--- config.mk ---
export PLATFORM = ihp-sg13g2
export DESIGN_NAME = imem_loader
export DESIGN_NICKNAME = d
export VERILOG_FILES = /design/src/rtl/imem_pkg.sv /design/src/rtl/imem_byte_packer.sv /design/src/rtl/imem_loader.sv
export SDC_FILE = /design/constraint.sdc
export NUM_CORES = 1
export LEC_CHECK = 0
export BUFFER_PORTS_ARGS = -buffer_cell sg13g2_buf_2
export CAP_MARGIN = 10
export CORE_AREA = 24 24 133 136
export CTS_BUF_LIST = sg13g2_buf_8
export CTS_CLUSTER_SIZE = 6
export DETAILED_ROUTE_END_ITERATION = 16
export DIE_AREA = 0 0 157 160
export MAX_ROUTING_LAYER = Metal4
export PLACE_DENSITY = 0.76
export SLEW_MARGIN = 20
export SYNTH_ARGS = -nofsm -noshare
export SYNTH_HDL_FRONTEND = slang
export SYNTH_SLANG_ARGS = --single-unit
--- constraint.sdc ---
create_clock -name clk -period 1.17 [get_ports clk]
set_clock_uncertainty 0.05 [all_clocks]
set_input_delay 0.351 -clock clk [delete_from_list [all_inputs] [get_ports clk]]
set_output_delay 0.351 -clock clk [all_outputs]
set_load 0.05 [all_outputs]
--- src/rtl/imem_pkg.sv ---
// Shared instruction-memory definitions: geometry constants and the loader state encoding.
package imem_pkg;

    localparam int IMEM_ADDR_W = 13;
    localparam int IMEM_DEPTH  = 8192;
    localparam int IMEM_DATA_W = 32;

    typedef enum logic [2:0] {
        IDLE,
        LOAD,
        WRITE,
        DONE,
        ERR
    } loader_state_t;

endpackage

--- src/rtl/imem_byte_packer.sv ---
// Packs an MSB-first byte stream into 32-bit words; word_full flags the byte that completes a word.
module imem_byte_packer (
    input  logic        clk,
    input  logic        rst_n,
    input  logic        clear,
    input  logic        shift_en,
    input  logic [7:0]  byte_in,
    output logic [31:0] word,
    output logic        word_full
);

    logic [1:0] idx;

    always_ff @(posedge clk or negedge rst_n) begin
        if (!rst_n) begin
            idx  <= 2'd0;
            word <= 32'd0;
        end else if (clear) begin
            idx  <= 2'd0;
            word <= 32'd0;
        end else if (shift_en) begin
            idx  <= idx + 2'd1;
            word <= {word[23:0], byte_in};
        end
    end

    // Index wraps back to 0 naturally after the 4th byte.
    assign word_full = shift_en && (idx == 2'd3);

endmodule

--- src/rtl/imem_loader.sv ---
// Byte-serial instruction memory loader: packs bytes into words, writes them from address 0, holds the CPU until done.
// Optional trailer-checksum verification is enabled by defining IMEM_LOADER_CHECKSUM_EN.
module imem_loader
    import imem_pkg::*;
#(
    parameter int ADDR_W = IMEM_ADDR_W,
    parameter int DEPTH  = IMEM_DEPTH,
    parameter int DATA_W = IMEM_DATA_W
) (
    input  logic              clk,
    input  logic              rst_n,
    input  logic              start,
    input  logic [7:0]        byte_in,
    input  logic              byte_valid,
    input  logic              byte_last,
    output logic              byte_ready,
    output logic              wr_en,
    output logic [ADDR_W-1:0] wr_addr,
    output logic [DATA_W-1:0] wr_data,
    output logic [ADDR_W:0]   word_count,
    output logic              busy,
    output logic              done,
    output logic              error,
    output logic              cpu_hold
`ifdef IMEM_LOADER_CHECKSUM_EN
    ,
    output logic [DATA_W-1:0] checksum_out
`endif
);

    localparam logic [ADDR_W:0] LAST_CNT = (ADDR_W + 1)'(DEPTH - 1);

    loader_state_t state, next_state;
    logic          clear;
    logic          shift_en;
    logic          word_full;
    logic          last_flag;
    logic          write_next;

    assign byte_ready = (state == LOAD);
    assign shift_en   = byte_ready && byte_valid;

    imem_byte_packer u_packer (
        .clk      (clk),
        .rst_n    (rst_n),
        .clear    (clear),
        .shift_en (shift_en),
        .byte_in  (byte_in),
        .word     (wr_data),
        .word_full(word_full)
    );

`ifdef IMEM_LOADER_CHECKSUM_EN
    logic [DATA_W-1:0] sum;
    logic [DATA_W-1:0] sum_check;

    assign sum_check    = sum + wr_data;
    assign checksum_out = sum;
`endif

    always_ff @(posedge clk or negedge rst_n) begin
        if (!rst_n) begin
            state <= IDLE;
        end else begin
            state <= next_state;
        end
    end

    always_comb begin
        next_state = state;
        clear      = 1'b0;
        case (state)
            IDLE: begin
                if (start) begin
                    next_state = LOAD;
                    clear      = 1'b1;
                end
            end
            LOAD: begin
                if (word_full) begin
                    next_state = WRITE;
                end else if (shift_en && byte_last) begin
                    next_state = ERR;
                end
            end
            WRITE: begin
`ifdef IMEM_LOADER_CHECKSUM_EN
                if (last_flag) begin
                    next_state = (sum_check == '0) ? DONE : ERR;
                end else if (word_count == LAST_CNT) begin
                    next_state = ERR;
                end else begin
                    next_state = LOAD;
                end
`else
                if (last_flag) begin
                    next_state = DONE;
                end else if (word_count == LAST_CNT) begin
                    next_state = ERR;
                end else begin
                    next_state = LOAD;
                end
`endif
            end
            DONE, ERR: begin
                if (start) begin
                    next_state = LOAD;
                    clear      = 1'b1;
                end
            end
            default: next_state = IDLE;
        endcase
    end

    // The trailer word passes through WRITE for the sum check but never strobes memory.
`ifdef IMEM_LOADER_CHECKSUM_EN
    assign write_next = (next_state == WRITE) && !byte_last;
`else
    assign write_next = (next_state == WRITE);
`endif

    always_ff @(posedge clk or negedge rst_n) begin
        if (!rst_n) begin
            wr_en      <= 1'b0;
            wr_addr    <= '0;
            word_count <= '0;
            busy       <= 1'b0;
            done       <= 1'b0;
            error      <= 1'b0;
            cpu_hold   <= 1'b1;
            last_flag  <= 1'b0;
        end else begin
            wr_en    <= write_next;
            busy     <= (next_state == LOAD) || (next_state == WRITE);
            done     <= (next_state == DONE);
            error    <= (next_state == ERR);
            cpu_hold <= (next_state != DONE);
            if (next_state == WRITE) begin
                wr_addr <= word_count[ADDR_W-1:0];
            end
            if (word_full) begin
                last_flag <= byte_last;
            end
            if (clear) begin
                word_count <= '0;
                last_flag  <= 1'b0;
            end else if (wr_en) begin
                word_count <= word_count + 1'b1;
            end
        end
    end

`ifdef IMEM_LOADER_CHECKSUM_EN
    always_ff @(posedge clk or negedge rst_n) begin
        if (!rst_n) begin
            sum <= '0;
        end else if (clear) begin
            sum <= '0;
        end else if (wr_en) begin
            sum <= sum_check;
        end
    end
`endif

endmodule

# [Word level (Yosys, flattened, before mapping)]
# Cells that the tools add are included.
[classes] add_sub_neg=2 n_mux=16 n_reduce_logical=9 eq_ne=11
[op_table] cell="2-to-1 mux 32 bit" count=2
[op_table] cell="2-to-1 mux 14 bit" count=2
[op_table] cell="2-to-1 mux 3 bit" count=5
[op_table] cell="adder 14 x 1 -> 14 bit, second input constant" count=1
[op_table] cell="equality test 14 x 13 -> 1 bit, second input constant" count=1
[op_table] cell="equality test 3 x 2 -> 1 bit, second input constant" count=4
[op_table] cell="case mux 3 bit (3 select lines)" count=1
[op_table] cell="equality test 3 x 1 -> 1 bit, second input constant" count=2
[op_table] cell="equality test 3 bit, second input constant" count=2
[op_table] cell="nonzero test 2 bit" count=3
[op_table] cell="2-to-1 mux 1 bit" count=4
[op_table] cell="2-to-1 mux 2 bit" count=2
[op_table] cell="logical AND 1 bit" count=3
[op_table] cell="logical NOT 3 bit" count=1
[op_table] cell="!= test 3 x 2 -> 1 bit, second input constant" count=1
[op_table] cell="OR reduction 3 bit" count=1
[op_table] cell="adder 2 x 1 -> 2 bit, second input constant" count=1
[op_table] cell="equality test 2 bit, second input constant" count=1
[op_table] cell="logical OR 1 bit" count=1
[totals] in_bits=13 register_bits=70 output_inout_bits=65

# [Depth between registers and ports, before layout]
# Gate-level depths: netlist (run 1).
[depth] word_depth=8 mapped_depth=8 depth_no_buf=5

# [Hierarchy]
# From an unflattened synthesis (run 1), not the netlist that was laid out.
[hier_totals] cells_unflattened=289 hier_area_um2=5657.3
[by_module_without_submodules] mod="imem_loader" area_each_um2=2843.2 n_inst=1 cells_each=141
[by_module_without_submodules] mod="imem_byte_packer" area_each_um2=2814.1 n_inst=1 cells_each=148

# [Least setup slack after synthesis (run 1)]
# OpenSTA, ideal clock, no wires.
[synth_timing] path_kind="reg-to-reg" start="reg word_count[3]" end="reg error" arrival_time_ns=1.037 path_buffers=0 setup_slack_ns=-0.033 setup_time_ns=0.116 synth_period_minus_slack_ns=1.203 stages_incl_launch_ff=5 path_cell_list="dfrbpq_1 > nand2_1 > or4_1 > nor4_1 > or3_1"
[synth_between] elab_chain_cells=5
[synth_rtl] item="start: declaration" line_no="imem_loader.sv:20" rtl="output logic [ADDR_W:0] word_count,"
[synth_rtl] item="start signal: assignment" line_no="imem_loader.sv:148" rtl="word_count <= word_count + 1'b1;"
[synth_rtl] item="equality test 14 x 13 -> 1 bit" line_no="imem_loader.sv:98" rtl="end else if (word_count == LAST_CNT) begin"
[synth_rtl] item="2-to-1 mux 3 bit" line_no="imem_loader.sv:98"
[synth_rtl] item="2-to-1 mux 3 bit" line_no="imem_loader.sv:96" rtl="if (last_flag) begin"
[synth_rtl] item="case mux 3 bit (3 select lines)" line_no="imem_loader.sv:72" rtl="case (state)"
[synth_rtl] item="via next_state[2]" line_no="imem_loader.sv:33" rtl="loader_state_t state, next_state;"
[synth_rtl] item="equality test 3 bit" line_no="imem_loader.sv:136" rtl="error <= (next_state == ERR);"
[synth_rtl] item="end signal: assignment" line_no="imem_loader.sv:136"
[synth_rtl] item="end: declaration" line_no="imem_loader.sv:23" rtl="output logic error,"
# The timed path passes the listed nets, and every way through them passes these cells.
# A chain may end at the register's enable or synchronous reset.

# [Worst setup path in the final report (run 1)]
[layout_timing] start="reg word_count[11]" end="out word_count[11]"
# No word-level cell between the ends.

==> results of run 1 <==
[state kept, by name (all words and copies together), names as in the netlist]
name / flops
last_flag: 1
done: 1
wr_addr: 13
word_count: 14
u_packer.word: 32
cpu_hold: 1
busy: 1
wr_en: 1
u_packer.idx: 2
error: 1
state: 2
[worst max-delay path by stage]
stage,startpoint,endpoint,slack [ns],cells past startpoint
2_1_floorplan,error,byte_ready,0.003,2
3_3_place_gp,byte_valid,wr_addr[0],-0.007,6
3_5_place_dp,byte_valid,state[0],-0.04,7
4_1_cts,error,byte_ready,0.01,3
5_1_grt,state[0],u_packer.word[8],-0.02,6
6_report,word_count[11],word_count[11],0.03,2
[power groups by stage]
stage / registers, mW / clock network [mW] / logic [mW]
2_1_floorplan: 4.95 / 0 / 0.649
3_3_place_gp: 4.20 / 0 / 2.20
3_5_place_dp: 4.22 / 0 / 2.23
4_1_cts: 4.19 / 1.79 / 2.25
5_1_grt: 4.24 / 1.89 / 2.43
6_report: 4.19 / 1.76 / 2.28
[cells in the final DEF (no fill, tap or decap)]
cell / n
nand3_1: 6
nor2_1: 14
or4_1: 1
nor4_2: 1
dfrbpq_2: 5
nor2b_1: 1
buf_1: 25
nand2b_1: 6
buf_4: 14
nor2_2: 1
xor2_1: 5
and3_1: 1
o21ai_1: 38
mux2_1: 11
dfrbpq_1: 64
or3_1: 1
and4_1: 3
nand3b_1: 1
nand4_1: 5
nor3_1: 5
a21oi_1: 5
nand2_2: 1
or2_1: 2
inv_1: 21
and2_1: 3
a22oi_1: 2
a21o_1: 1
xnor2_1: 8
nand2_1: 75
buf_2: 85
nor4_1: 4
buf_8: 26
nor2b_2: 2
[worst max-delay path: stages (launching register included)]
cell,delay [ns]
dfrbpq_1,0.19
buf_1,0.14
buf_2,0.18
[stage by stage]
step	total power [mW]	setup slack [ns]
floorplan	5.60	0.00346
global placement	6.40	-0.00708
detailed placement	6.44	-0.0391
CTS	8.23	0.0107
global route	8.56	-0.0200
finish	8.23	0.0273
[timing repair]
item | in CTS | in global routing
setup buffers | 0 | 7
gates resized for setup | 2 | 12
setup endpoints to repair | 1 | 38
pin swaps | 0 | 2
[area by class of cell]
class                           instances  share of cell area [%]
Sequential cell                        69                    47.1
Multi-Input combinational cell        203                    26.8
Timing Repair Buffer                  133                    19.0
Clock buffer                           17                    5.57
Clock inverter                         15                    1.13
Inverter                                6                   0.453
[kinds of logic after synthesis]
| group | synth area share, % |
|---|---|
| simple gates | 20.2 |
| flops | 61.4 |
| compound gates | 7.71 |
| buf+inv | 3.72 |
| xor+xnor | 3.43 |
| mux | 3.62 |
[per-layer routing]
layer   wire [um]  up-vias  global-route usage (%)
Metal5          0        -                       -
Metal4        143        0                       0
Metal3       4800       41                    9.39
Metal2       6580     1151                    16.6
Metal1          -     1326                       -
==> impl_metrics.tcl, run 1 <==
set metrics [dict create \
    via_per_inst 5.68 \
    ioPinCount 78 \
    yosysTopAreaCell "dfrbpq_1" \
    routed_wl_um 11500 \
    path_class "flop to output pin" \
    syn_area_per_cell_sq_um 18.7 \
    period_needed_ns 1.14 \
    grt_pass1_wl_um 17600 \
    initial_utilization_pct 47.8 \
    holdWs_ns 0.236 \
    core_area_sq_um 11500 \
    drv_fanout 1 \
    synth-main-ff-cell "dfrbpq_1" \
    p_clk_share_pct 21.4 \
    cts-buffers-inserted 17 \
    multi_input_area_sq_um 1930 \
    ys_ff_latch 69 \
    layoutNonFillerInstCount 443 \
    maxSlewViolCount 0 \
    die_h_um 160 \
    num_vias 2518 \
    die_w_um 157 \
    syn_area_sq_um 5510 \
    overflow 0 \
    area_growth_pct 30.8 \
    violations "max-fanout violations" \
    period_share_pct 97.7 \
    final_area_sq_um 7200 \
    crit_arrival_ns 0.74 \
    regToRegEndpoint "u_packer.word[12]" \
    num_antenna_cells 0 \
    ir_drop_mv 10.7 \
    place_congestion 0.598 \
    p_sw_mw 2.43 \
    insertion_delay_ns 0.23 \
    hold_path_end "u_packer.word[4]" \
    rrSetupSlack_ns 0.08 \
    setup_viol 0 \
    status "finished with violations" \
    utilization_pct 62.5 \
    reg2reg_depth 7 \
    taps 0 \
    route.detailed.drc 0 \
    p_seq_share_pct 50.9 \
    drive_above_1_share_pct 30.5 \
    finalHoldViolCount 0 \
    maxSlewHeadroom_pct 91.5 \
    syn_inst 295 \
    final_antenna_net_count 0 \
    grt_pass1_vias 2662 \
    die-area_sq_um 25100 \
    numPlacedInstances 405 \
    antenna_found_initial 0 \
    grt_max_degree 17 \
    internal-power_mw 5.79 \
    clock_path_buffers 2 \
    first_pass_iters 4 \
    synth.top_cell.area_share_pct 61.4 \
    synth_cell_types 30 \
    pwr-share-comb_pct 27.7 \
    yosys-top-cells-count "nand2_1, dfrbpq_1, o21ai_1, nor2_1, mux2_1" \
    fillers 604 \
    grt_setup_unrepaired "yes" \
    drt-initial-drc-count 193 \
    cts-root-buf "buf_8" \
    power_density_nw_per_um2 1140 \
    yosysMostFrequentCell "nand2_1" \
    fmaxAchievable_ghz 0.875 \
    hold_start "byte_in[4]" \
    num_rows 28 \
    required_ns 0.77 \
    seq_area_frac_synth_pct 61.4 \
    hold_buffers 0 \
    dp_hpwl_um 8950 \
    tns_ns 0 \
    maxCapViolations 0 \
    port_buffers 77 \
    worstMarginPinSlew_ns 0.212 \
    r2r-start "state[0]" \
    hp-class "input pin to flop" \
    critical_path.endpoint_type "output pin" \
    crit_path_start_kind "flop" \
    clk_pin_slew_worst_paths_ns 0.03 \
    seq_area_sq_um 3390 \
    route.detailed.wl_per_inst_um 26.0 \
    sw_frac_of_total_pct 29.6 \
    critical_path.max_fanout 5 \
    clkSinkCount 69 \
    syn-num-nets 308 \
    yosys_warnings 1 \
    finalNetCount 443 \
    cts_max_level 4 \
    track_usage_pct 8.72 \
    cts_tree "done" \
    synth_area_leaders "dfrbpq_1, nand2_1, o21ai_1" \
    dpl_cell_area_sq_um 6610 \
    min_path_cells 3 \
    p_leak_nw 318 \
]
(Power assumes the default switching activity.)
==> run 2: changes to the inputs <==
--- a/config.mk
+++ b/config.mk
@@ -5,15 +5,15 @@
 export SDC_FILE = /design/constraint.sdc
 export NUM_CORES = 1
 export LEC_CHECK = 0
+export ABC_AREA = 1
 export BUFFER_PORTS_ARGS = -buffer_cell sg13g2_buf_2
 export CAP_MARGIN = 10
-export CORE_AREA = 24 24 133 136
+export CORE_AREA = 24 24 130 133
 export CTS_BUF_LIST = sg13g2_buf_8
 export CTS_CLUSTER_SIZE = 6
 export DETAILED_ROUTE_END_ITERATION = 16
-export DIE_AREA = 0 0 157 160
-export MAX_ROUTING_LAYER = Metal4
-export PLACE_DENSITY = 0.76
+export DIE_AREA = 0 0 154 157
+export PLACE_DENSITY = 0.77
 export SLEW_MARGIN = 20
 export SYNTH_ARGS = -nofsm -noshare
 export SYNTH_HDL_FRONTEND = slang
==> run 2 against run 1 <==
Effect of this change:
- the run ends with max-fanout violations, negative setup slack unresolved
- critical path depth is 7 higher
- total power is 12% higher
- routed wire length rose by 0.74%
- final area is 0.71% higher
- via count increased by 4.0%
- clock power hardly changed
- final cell count grew 8.8%
- critical path type is now flop to flop
- largest cell class unchanged
==> impl_metrics.tcl, run 2 <==
set metrics [dict create \
    clk_pin_slew_worst_paths_ns 0.03 \
    holdWs_ns 0.247 \
    internal-power_mw 6.28 \
    num_vias 2618 \
    pwr-share-comb_pct 32.4 \
    worst_slack_ns -0.109 \
    ir_drop_mv 9.52 \
    yosys_warnings 1 \
    syn-num-nets 315 \
    grt_setup_unrepaired "yes" \
    clkSinkCount 69 \
    drt-initial-drc-count 176 \
    hold_start "byte_in[6]" \
    place_congestion 0.539 \
    hold_buffers 0 \
    largest_reg_flops 32 \
    initial_utilization_pct 46.9 \
    dpl_cell_area_sq_um 6520 \
    sw_frac_of_total_pct 32.0 \
    syn_area_per_cell_sq_um 17.3 \
    route.detailed.wl_per_inst_um 24.1 \
    cts-buffers-inserted 17 \
    dr_wl_metal4_um 298 \
    period_needed_ns 1.28 \
    final_antenna_net_count 0 \
    final_cell_mix "buf_2, dfrbpq_1, buf_1" \
    wl_metal2_um 6230 \
    synth_cell_types 19 \
    path_class "flop to flop" \
    p_seq_share_pct 48.5 \
    fmaxAchievable_ghz 0.782 \
    reg2reg_depth 9 \
    p_leak_nw 296 \
    insertion_delay_ns 0.22 \
    grt_pass1_vias 2688 \
    finalHoldViolCount 0 \
    largest-register "u_packer.word" \
    hold_path_end "u_packer.word[6]" \
    cts_tree "done" \
    maxCapViolations 0 \
    hp-class "input pin to flop" \
    die_h_um 157 \
    yosysTopAreaCell "dfrbpq_1" \
    power_density_nw_per_um2 1270 \
    synth-main-ff-cell "dfrbpq_1" \
    cts_max_level 4 \
    core_area_sq_um 11200 \
    status "finished with violations" \
    p_sw_mw 2.95 \
    drv_fanout 1 \
    regToRegEndpoint "word_count[13]" \
    synth.top_cell.area_share_pct 64.5 \
    yosys-top-cells-count "dfrbpq_1, inv_1, o21ai_1, nor2_1" \
    critical_path.max_fanout 4 \
    port_buffers 77 \
    maxSlewViolCount 0 \
    final_common_cell "buf_2" \
    cts-root-buf "buf_8" \
    routed_wl_um 11600 \
    fillers 552 \
    clock_path_buffers 2 \
    top_regs "u_packer.word x32, word_count x14, wr_addr x13" \
    num_antenna_cells 0 \
    via_per_inst 5.43 \
    period_share_pct 109 \
    die_w_um 154 \
    crit_path_start_kind "flop" \
    ys_ff_latch 69 \
    yosysMostFrequentCell "dfrbpq_1" \
    grt_pass1_wl_um 17500 \
    maxSlewHeadroom_pct 90.4 \
    finalNetCount 482 \
    num_rows 28 \
    syn_area_sq_um 5240 \
    first_pass_iters 4 \
    track_usage_pct 6.53 \
    overflow 0 \
    setup_viol 6 \
    antenna_found_initial 0 \
    wl_metal3_um 5070 \
    syn_inst 302 \
    grt_max_degree 17 \
    seq_area_frac_synth_pct 64.5 \
    drive_above_1_share_pct 32.4 \
    critical_path.endpoint_type "flop" \
    synth_area_leaders "dfrbpq_1, o21ai_1, a21oi_1" \
    r2r-start "wr_en" \
    taps 0 \
    route.detailed.drc 0 \
    startpoint "wr_en" \
    area_growth_pct 38.5 \
    crit_arrival_ns 1.33 \
    required_ns 1.22 \
    rrSetupSlack_ns -0.11 \
    utilization_pct 64.9 \
    final_area_sq_um 7250 \
    min_path_cells 3 \
    dp_hpwl_um 8980 \
    fin_total_pwr_mw 9.23 \
    die-area_sq_um 24200 \
    violations "max-fanout violations, negative setup slack" \
    ioPinCount 78 \
    worstMarginPinSlew_ns 0.241 \
    p_clk_share_pct 19.0 \
]
==> run 2: cell count changes after synthesis, moves of 5 or more <==
cell	delta
buf_2	-10
nand2_1	-45
nor3_1	+11
a21oi_1	+26
inv_1	+42
buf_1	+9
xnor2_1	-8
xor2_1	-5
mux2_1	-11
nand2b_1	-6
nor2_1	+17
==> run 2: critical path: stages (launching register included) <==
cell and delay, ns:
dfrbpq_2 0.19, nand2_2 0.06, nor2b_2 0.06, nand4_1 0.17, nor3_2 0.13, nand3_1 0.15, nor3_2 0.16, nand2_2 0.08
nand2b_2 0.03, nor2b_2 0.09
==> run 2: logic make-up after synthesis <==
logic type	share of synthesized area (%)
AO/OA/AOI/OAI	12.3
AND/OR/NAND/NOR	16.4
flip-flops	64.5
buffers and inverters	6.79
==> run 2: what timing repair did <==
item | in CTS | in global routing
endpoints found under the setup margin | 4 | 41
gates resized for setup | 7 | 19
pin swaps | 2 | 6
setup buffers | 6 | 11
==> run 2: power groups by stage <==
stage | clock network (mW) | logic [mW] | registers (mW)
final | 1.76 | 2.99 | 4.48
after global routing | 1.89 | 3.22 | 4.54
after CTS | 1.78 | 2.92 | 4.49
after detailed placement | 0 | 2.85 | 4.52
after global placement | 0 | 2.80 | 4.49
after floorplan | 0 | 0.860 | 5.52
==> run 2: how the worst max path moves through the flow <==
stage | endpoint | depth (start not counted) | slack (ns)
floorplan | word_count[13] | 8 | -0.20
global placement | word_count[13] | 9 | -0.03
detailed placement | word_count[13] | 9 | -0.04
CTS | word_count[13] | 9 | -0.04
global route | word_count[13] | 9 | -0.20
finish | word_count[13] | 9 | -0.11
==> run 2: layer usage <==
metal,vias to the layer above,part of all wire [%],GRT usage (%)
Metal5,-,0,0
Metal4,0,2.6,0
Metal3,41,44,10.3
Metal2,1192,54,16.6
Metal1,1385,-,-
==> run 2: layout make-up <==
cell class | count | area, sq um | share of cell area, %
Multi-Input combinational cell | 172 | 1600 | 22.0
Clock buffer | 17 | 401 | 5.53
Clock inverter | 15 | 81.6 | 1.13
Timing Repair Buffer | 161 | 1500 | 20.7
Inverter | 48 | 279 | 3.85
Sequential cell | 69 | 3390 | 46.8
==> run 2: stage by stage <==
stage                     cells  setup slack [ns]  TNS, ns
final                       482            -0.109   -0.311
after global routing        482            -0.204   -0.984
after CTS                   471           -0.0366  -0.0409
after detailed placement    433           -0.0429  -0.0721
after global placement      433           -0.0270  -0.0270
after floorplan             302            -0.198    -4.23
